--- src/rtl/reg_alu_pkg.sv ---
// reg_alu_pkg: shared width default, ALU op, transfer source and mode encodings
package reg_alu_pkg;
    localparam int WIDTH_DEF = 4;
    typedef enum logic [1:0] {OP_ADD = 2'b00, OP_SUB = 2'b01, OP_AND = 2'b10, OP_OR = 2'b11} alu_op_e;
    typedef enum logic [1:0] {SRC_A = 2'b00, SRC_B = 2'b01, SRC_C = 2'b10, SRC_ZERO = 2'b11} src_e;
    typedef enum logic {MODE_ALU = 1'b0, MODE_TRANS = 1'b1} mode_e;
endpackage

--- src/rtl/reg_alu_trans_if.sv ---
// reg_alu_trans_if: board buttons/switches in, register and ALU debug values out
interface reg_alu_trans_if import reg_alu_pkg::*; #(parameter int WIDTH = WIDTH_DEF);
    logic [3:0]       BTN_Y;
    logic [15:0]      SW;
    logic [WIDTH-1:0] debug_A;
    logic [WIDTH-1:0] debug_B;
    logic [WIDTH-1:0] debug_C;
    logic [WIDTH-1:0] debug_res;
    modport master (output BTN_Y, SW, input debug_A, debug_B, debug_C, debug_res);
    modport slave (input BTN_Y, SW, output debug_A, debug_B, debug_C, debug_res);
endinterface

--- src/rtl/alu4.sv ---
// alu4: combinational add/sub/and/or, results modulo 2^WIDTH
module alu4 import reg_alu_pkg::*; #(parameter int WIDTH = WIDTH_DEF) (
    input  logic [WIDTH-1:0] a,
    input  logic [WIDTH-1:0] b,
    input  alu_op_e          op,
    output logic [WIDTH-1:0] res
);
    always_comb begin
        res = op == OP_ADD ? a + b :
              op == OP_SUB ? a - b :
              op == OP_AND ? a & b : a | b;
    end
endmodule

--- src/rtl/reg_alu_trans_top.sv ---
// reg_alu_trans_top: A/B/C registers stepped, ALU-latched or transferred by button events.
// TOP_BTN3_CLR_EN: BTN_Y[3] event clears A, B, C with priority over other events.
module reg_alu_trans_top import reg_alu_pkg::*; #(parameter int WIDTH = WIDTH_DEF) (
    input logic             clk,
    input logic             rst_n,
    reg_alu_trans_if.slave  bus
);
`ifdef TOP_BTN3_CLR_EN
    localparam int NB = 4;
`else
    localparam int NB = 3;
`endif
    logic [NB-1:0]    btn_cap_q, btn_prev_q, evt;
    logic [WIDTH-1:0] a_q, b_q, c_q, a_d, b_d, c_d, src, res;
    logic             clr, unused_ok;
    mode_e            mode;
    src_e             sel;

    alu4 #(.WIDTH(WIDTH)) u_alu (.a(a_q), .b(b_q), .op(alu_op_e'(bus.SW[3:2])), .res(res));

    // Falling-edge capture catches short pulses that straddle the low phase
    always_ff @(negedge clk or negedge rst_n) begin
        if (!rst_n) btn_cap_q <= '0;
        else btn_cap_q <= bus.BTN_Y[NB-1:0];
    end

    assign evt  = btn_cap_q & ~btn_prev_q;
    assign mode = mode_e'(bus.SW[15]);
    assign sel  = src_e'(bus.SW[5:4]);
`ifdef TOP_BTN3_CLR_EN
    assign clr       = evt[3];
    assign unused_ok = ^bus.SW[14:6];
`else
    assign clr       = 1'b0;
    assign unused_ok = ^{bus.SW[14:6], bus.BTN_Y[3]};
`endif

    always_comb begin
        src = sel == SRC_A ? a_q : sel == SRC_B ? b_q : sel == SRC_C ? c_q : '0;
        a_d = clr ? '0 : !evt[0] ? a_q : mode == MODE_TRANS ? src : bus.SW[0] ? a_q - WIDTH'(1) : a_q + WIDTH'(1);
        b_d = clr ? '0 : !evt[1] ? b_q : mode == MODE_TRANS ? src : bus.SW[1] ? b_q - WIDTH'(1) : b_q + WIDTH'(1);
        c_d = clr ? '0 : !evt[2] ? c_q : mode == MODE_TRANS ? src : res;
    end

    always_ff @(posedge clk or negedge rst_n) begin
        if (!rst_n) begin
            btn_prev_q <= '0;
            a_q        <= '0;
            b_q        <= '0;
            c_q        <= '0;
        end else begin
            btn_prev_q <= btn_cap_q;
            a_q        <= a_d;
            b_q        <= b_d;
            c_q        <= c_d;
        end
    end

    assign bus.debug_A   = a_q;
    assign bus.debug_B   = b_q;
    assign bus.debug_C   = c_q;
    assign bus.debug_res = res;
endmodule

--- src/flat_wrapper.sv ---
// flat-port wrapper written by rule: the top's interface ports become plain ports
module reg_alu_trans_top_flat import reg_alu_pkg::*;
#(parameter int WIDTH = WIDTH_DEF)
  (clk, rst_n, bus_BTN_Y, bus_SW, bus_debug_A, bus_debug_B, bus_debug_C, bus_debug_res);
  reg_alu_trans_if #(.WIDTH(WIDTH)) bus_i ();
  input logic clk;
  input logic rst_n;
  input wire logic [$bits(bus_i.BTN_Y)-1:0] bus_BTN_Y;
  input wire logic [$bits(bus_i.SW)-1:0] bus_SW;
  output wire logic [$bits(bus_i.debug_A)-1:0] bus_debug_A;
  output wire logic [$bits(bus_i.debug_B)-1:0] bus_debug_B;
  output wire logic [$bits(bus_i.debug_C)-1:0] bus_debug_C;
  output wire logic [$bits(bus_i.debug_res)-1:0] bus_debug_res;
  assign bus_i.BTN_Y = bus_BTN_Y;
  assign bus_i.SW = bus_SW;
  assign bus_debug_A = bus_i.debug_A;
  assign bus_debug_B = bus_i.debug_B;
  assign bus_debug_C = bus_i.debug_C;
  assign bus_debug_res = bus_i.debug_res;
  reg_alu_trans_top #(.WIDTH(WIDTH)) u_core (.clk(clk), .rst_n(rst_n), .bus(bus_i));
endmodule
--- config.mk ---
export PLATFORM = ihp-sg13g2
export DESIGN_NAME = reg_alu_trans_top_flat
export DESIGN_NICKNAME = d
export VERILOG_FILES = /design/src/rtl/reg_alu_pkg.sv /design/src/rtl/reg_alu_trans_if.sv /design/src/rtl/alu4.sv /design/src/rtl/reg_alu_trans_top.sv /design/src/flat_wrapper.sv
export SDC_FILE = /design/constraint.sdc
export NUM_CORES = 1
export LEC_CHECK = 0
export CELL_PAD_IN_SITES_DETAIL_PLACEMENT = 0
export CELL_PAD_IN_SITES_GLOBAL_PLACEMENT = 1
export CORE_ASPECT_RATIO = 1.2
export CORE_MARGIN = 30
export CORE_UTILIZATION = 44
export DETAILED_ROUTE_END_ITERATION = 8
export DONT_BUFFER_PORTS = 1
export PLACE_DENSITY_LB_ADDON = 0.1
export SYNTH_ARGS = -nofsm -noshare
export SYNTH_HDL_FRONTEND = slang
export SYNTH_HIERARCHICAL = 1
export SYNTH_SLANG_ARGS = --single-unit
export TNS_END_PERCENT = 20
--- constraint.sdc ---
create_clock -name clk -period 1.1 [get_ports clk]
set_input_delay 0.055 -clock clk [delete_from_list [all_inputs] [get_ports clk]]
set_output_delay 0.055 -clock clk [all_outputs]
set_load 0.01 [all_outputs]
==> out/metrics.yaml, run 1 <==
worst_setup_path:
  start_kind: "flop"
  path_buf_inv: 2
  cp_data_required_time_ns: 1.04
  crit_arrival_ns: 1.21
  slowest_stage: "dfrbpq_2"
  cp_top_family: "compound AO/OA/AOI/OAI gates"
  cpPeakStageDelay_ns: 0.21
  path_cells: "nor2b_1, o21ai_1, a221oi_1, a21o_1, a221oi_1, buf_1, buf_2"
  crit_fanout: 6
  cp-end-kind: "output port"
  critPathKind: "reg -> out"
  crit_top_cell: "a221oi_1"
timing:
  drv_fanout: 0
  rsz0062_at_grt: "yes"
  slew_headroom_pct: 90.7
  finalHoldViolCount: 0
  setup_violations: 15
  tightest_slew_ns: 0.234
  drv_slew: 0
  skew_ns: 0.0158
  clock.fmax_ghz: 0.787
  worst_slack_ns: -0.170
  period_share_pct: 115
  period_needed_ns: 1.27
cts:
  clock-sinks: 18
  clk_path_buf_depth: 2
  cts.clk_slew.worst_paths_ns: 0.04
  cts_buffers: 5
  cts_tree: "built"
  cts_root_buf: "buf_4"
  insertion_delay_ns: 0.19
  cts_htree_levels: 2
drt:
  route.detailed.drc: 0
  ant_nets: 0
  via_per_inst: 6.23
  metal3_length_um: 2470
  wl_metal2_um: 3590
  metal4RoutedLength_um: 360
  vias: 1515
  wire_per_inst_um: 26.5
  first_pass_iters: 4
  finalWirelength_um: 6440
  drt-initial-drc-count: 120
cells_and_area:
  stdcell_area_mm2: 0.00311
  multi_input_area_mm2: 0.00156
  area_delta_synth_final_pct: 19.1
  fillers: 370
  ff_latch_area_um2: 891
  antenna_cells: 0
  post-route-util_pct: 53.4
  nets: 264
  final_cells: 243
  drive_above_1_share_pct: 13.2
grt:
  antenna_found_initial: 0
  grt_max_degree: 16
  grt_pass1_wl_um: 9910
  track_usage_pct: 4.60
  grt_overflow: 0
  grt_pass1_vias: 1449
synthesis:
  yosys-top-cells-count: "o21ai_1, dfrbpq_1, nand2_1, inv_1, nor2b_1"
  synth_area_per_cell_um2: 14.2
  synth_xor_area_share_pct: 2.78
  syn_area_mm2: 0.00261
  synth_top_area_share_pct: 33.8
  ys_top_cells_by_area: "dfrbpq_1, mux2_1, o21ai_1"
  synth_largest_area_cell: "dfrbpq_1"
  seq_area_frac_synth_pct: 33.8
  ys_ff_latch: 18
  synthSimpleGateAreaFrac_pct: 27.6
  synth_warnings: 5
  ys_types: 30
  syn_nets: 206
  synth_top_flop_cell: "dfrbpq_1"
  synth.area.mux_share_pct: 8.40
  synthMostInstantiatedCell: "o21ai_1"
  synth-compound-area-share_pct: 19.6
  syn-instance-count: 184
  synth_comb_area_leader: "simple AND/OR/NAND/NOR gates"
die:
  initial_core_util_pct: 44.8
  taps: 0
  die_w_um: 130
  num_rows: 22
  core_area_mm2: 0.00583
  io_pins: 38
  die_h_um: 144
  dieArea_mm2: 0.0188
placed_design:
  portBuffers: 0
  place.gp.congestion: 0.503
  placedCellCount: 220
  placed_cell_area_mm2: 0.00284
  pre_cts_ws_ns: -0.162
  hpwl_um: 4980
min_path:
  hold_class: "in -> reg"
flow_run:
  drv_cap: 0
power:
  ir_worst_vdd_uv: 5240
  pwr_density_cell_mw_per_mm2: 943
  power.leakage_nw: 180
outcome:
  outcome: "finished, violations left"
  violations: "negative setup slack"
[per-layer routing]
layer	track usage [%]	share of wire, %	vias to the layer above
Metal4	0.238	5.6	2
Metal5	0	0.31	-
Metal1	-	-	792
Metal3	6.33	38	54
Metal2	12.6	56	667
[sequential cells by signal, summed over array words and instances, names as in the netlist]
signal	flops
u_core/bus.debug_C	4
u_core/bus.debug_A	4
u_core/btn_prev_q	3
u_core/bus.debug_B	4
u_core/btn_cap_q	3
[through the flow]
| step | total power [mW] | hold slack [ns] | setup TNS (ns) |
|---|---|---|---|
| final | 2.94 | 0.00823 | -1.83 |
| after global routing | 3.14 | 0.0103 | -2.82 |
| after CTS | 2.94 | 0.00414 | -1.69 |
| after detailed placement | 2.47 | 0.162 | -1.35 |
| after global placement | 2.44 | 0.162 | -1.02 |
| after floorplan | 2.05 | 0.152 | -0.814 |
[final timing paths]
| check | cells after the start | startpoint | slack (ns) | to |
|---|---|---|---|---|
| worst max-delay path | 7 | u_core/bus.debug_A[1] | -0.17 | bus_debug_res[3] |
| worst min-delay path | 2 | bus_SW[15] | 0.008 | u_core/bus.debug_B[2] |
| worst max register to register | 10 | u_core/bus.debug_A[0] | -0.16 | u_core/bus.debug_C[2] |
| worst min register to register | 2 | u_core/bus.debug_C[1] | 0.35 | u_core/bus.debug_C[1] |
| min in group asynchronous | 0 | rst_n | 0.50 | u_core/btn_cap_q[0] |
| max in group asynchronous | 3 | rst_n | 0.21 | u_core/bus.debug_B[0] |
[layout by cell type (no fill, tap or decap), types with 3 or more instances in the layout]
cell type,instances
a221oi_1,8
mux2_1,11
inv_1,18
buf_4,6
nor3_1,3
and2_1,4
nor2b_1,10
a21oi_2,3
nand3b_1,5
buf_2,10
a21oi_1,7
o21ai_1,19
nand2b_2,3
and3_1,4
buf_1,45
nor2_1,5
a22oi_1,10
nand3_1,11
nand2_1,18
dfrbpq_2,5
nand2b_1,6
dfrbpq_1,13
xor2_1,3
[logic make-up after synthesis]
family,count (synthesis)
muxes,12
and+or+nand+nor,77
xor gates and xnor gates,5
AOI/OAI and AO/OA,49
buffers and inverters,23
DFF,18
[power by group]
| part | switching (mW) | internal [mW] |
|---|---|---|
| Clock | 0.168 | 0.191 |
| Sequential | 0.112 | 1.07 |
| Combinational | 0.730 | 0.667 |
| Total | 1.01 | 1.93 |
[area by class of cell]
type,instances,share of cell area (%)
Sequential cell,18,28.6
Clock buffer,6,2.57
Clock inverter,5,0.875
Timing Repair Buffer,58,15.5
Multi-Input combinational cell,143,50.2
Inverter,13,2.27
[repair_timing]
action | in CTS | in global routing
pin swaps | 9 | 3
hold buffers | 2 | 0
hold endpoints to repair | 19 | 0
setup endpoints to repair | 16 | 16
setup buffers | 7 | 2
gates resized for setup | 13 | 1
No activity file was read; power rests on OpenSTA's default activity.
==> run 2: changes to the inputs <==
--- a/config.mk
+++ b/config.mk
@@ -5,7 +5,7 @@
 export SDC_FILE = /design/constraint.sdc
 export NUM_CORES = 1
 export LEC_CHECK = 0
-export CELL_PAD_IN_SITES_DETAIL_PLACEMENT = 0
+export CELL_PAD_IN_SITES_DETAIL_PLACEMENT = 1
 export CELL_PAD_IN_SITES_GLOBAL_PLACEMENT = 1
 export CORE_ASPECT_RATIO = 1.2
 export CORE_MARGIN = 30
==> run 2 against run 1 <==
Compared with the run above:
- hold slack got worse by 0.0092 ns
- the flow finishes with violations (negative hold slack, negative setup slack)
- register-to-register slack about the same
- sequential share of layout area rose by 0.092 points
==> out/metrics.yaml, run 2 (synthesized netlist as in run 1, its figures left out) <==
outcome:
  outcome: "finished, violations left"
  violations: "negative hold slack, negative setup slack"
cells_and_area:
  multi_input_area_mm2: 0.00157  # +0.35%
  post-route-util_pct: 53.3  # -0.062 points
  nets: 261  # -1.1%
  area_delta_synth_final_pct: 19.0
  fillers: 432  # +17%
  ff_latch_area_um2: 893  # +0.20%
  layout_common_cells: "buf_1, o21ai_1, inv_1, nand2_1, buf_2"
  drive_above_1_share_pct: 17.1  # +3.9 points
  antenna_cells: 0  # unchanged
  final_common_cell: "buf_1"
grt:
  antenna_found_initial: 0  # unchanged
  grt_max_degree: 16  # unchanged
  grt_pass1_wl_um: 10500  # +5.5%
  grt_pass1_vias: 1544  # +6.6%
  track_usage_pct: 4.83  # +0.23 points
  grt_overflow: 0  # unchanged
drt:
  ant_nets: 0  # unchanged
  wire_per_inst_um: 28.9  # +8.9%
  finalWirelength_um: 6930  # +7.6%
  route.detailed.drc: 0  # unchanged
  wl_metal2_um: 4060  # +13%
  drt-initial-drc-count: 146  # +22%
  metal3_length_um: 2600  # +5.1%
  vias: 1564  # +3.2%
  metal4RoutedLength_um: 273  # -24%
  via_per_inst: 6.52  # +4.5%
  first_pass_iters: 4  # unchanged
worst_setup_path:
  r2r_start: "u_core/btn_cap_q[1]"
  start_kind: "flop"
  cp_data_required_time_ns: 1.04  # about the same
  crit_arrival_ns: 1.22  # about the same
  cp-end-kind: "output port"
  crit_fanout: 6  # unchanged
  critPathKind: "reg -> out"
  cp-startpoint: "u_core/bus.debug_A[1]"
die:
  core_area_mm2: 0.00583  # unchanged
  dieArea_mm2: 0.0188  # unchanged
  initial_core_util_pct: 44.8  # unchanged
  die_h_um: 144  # unchanged
  taps: 0  # unchanged
  num_rows: 22  # unchanged
  io_pins: 38  # unchanged
  die_w_um: 130  # unchanged
power:
  ir_worst_vdd_uv: 7020  # +34%
  pwr_density_cell_mw_per_mm2: 960  # +1.8%
  power.leakage_nw: 160  # -11%
  total_power_mw: 2.98  # +1.6%
flow_run:
  drv_cap: 0  # unchanged
timing:
  tightest_slew_ns: 0.242  # +0.00745 ns
  rsz0062_at_grt: "yes"
  worst_slack_ns: -0.178  # -0.00776 ns
  slew_headroom_pct: 90.4  # -0.30 points
  hold_ws_ns: -0.00101  # -0.00924 ns
  skew_ns: 0.0123  # -0.00357 ns
  period_needed_ns: 1.28  # +0.00777 ns
  drv_fanout: 0  # unchanged
  period_share_pct: 116  # +0.71 points
  drv_slew: 0  # unchanged
  clock.fmax_ghz: 0.783  # -0.61%
  setup_violations: 15  # unchanged
  setup-tns-final_ns: -1.80  # +0.0261 ns
  finalHoldViolCount: 1  # +1
placed_design:
  portBuffers: 0  # unchanged
  hpwl_um: 5330  # +6.9%
  place.gp.congestion: 0.503  # unchanged
cts:
  insertion_delay_ns: 0.20  # about the same
  cts_buffers: 5  # unchanged
  clk_path_buf_depth: 2  # unchanged
  cts_tree: "built"
  cts_htree_levels: 2  # unchanged
  cts_root_buf: "buf_4"
  clock-sinks: 18  # unchanged
  cts.clk_slew.worst_paths_ns: 0.04  # about the same
min_path:
  hold_class: "in -> reg"
  min_from: "bus_SW[15]"
## run 2: report_power, final
| group | switching (mW) | internal, mW | total, mW |
|---|---|---|---|
| clock | 0.180 | 0.191 | 0.372 |
| combinational | 0.757 | 0.667 | 1.42 |
| sequential | 0.119 | 1.07 | 1.19 |
## run 2: through the flow
stage | cells | cell area (um^2) | worst slack (ns)
floorplan | 184 | 2630 | -0.120
global placement | 220 | 2840 | -0.136
detailed placement | 220 | 2840 | -0.168
CTS | 238 | 3070 | -0.186
global route | 240 | 3110 | -0.284
finish | 240 | 3110 | -0.178
## run 2: path summary, 6_finish.rpt
kind,to,slack [ns],cells after the start
setup / recovery,bus_debug_res[3],-0.18,7
max in group asynchronous,u_core/bus.debug_A[2],0.43,2
hold reg to reg,u_core/bus.debug_C[3],0.36,2
setup reg to reg,u_core/bus.debug_B[3],-0.16,4
hold / removal,u_core/bus.debug_B[3],-0.001,2
min in group asynchronous,u_core/btn_cap_q[0],0.50,0
## run 2: cell type report
class                   count  area share (%)
multi-input cells         143            50.4
flip-flops and latches     18            28.7
repair buffers             55            15.1
clock buffers               6            2.57
inverters                  13            2.28
clock inverters             5           0.876
## run 2: what timing repair did
action                     in CTS  in global routing
resized for setup              15                  8
setup endpoints to repair      16                 16
hold buffers                    2                  0
hold endpoints to repair       18                  0
setup buffers                   6                  0
pin swaps                       9                  3
## run 2: per-layer routing
layer	vias to the layer above	part of all wire, %	GRT usage (%)
Metal1	780	-	-
Metal2	730	59	13.1
Metal3	54	37	6.92
Metal4	0	3.9	0
Metal5	-	0	0
## run 2: worst max-delay path, cell delays in order, from the launching register on
cell and delay [ns]:
dfrbpq_2 0.21, nor2b_1 0.08, o21ai_1 0.17, a221oi_1 0.13, a21o_1 0.13, a221oi_1 0.11
buf_1 0.11, buf_2 0.08
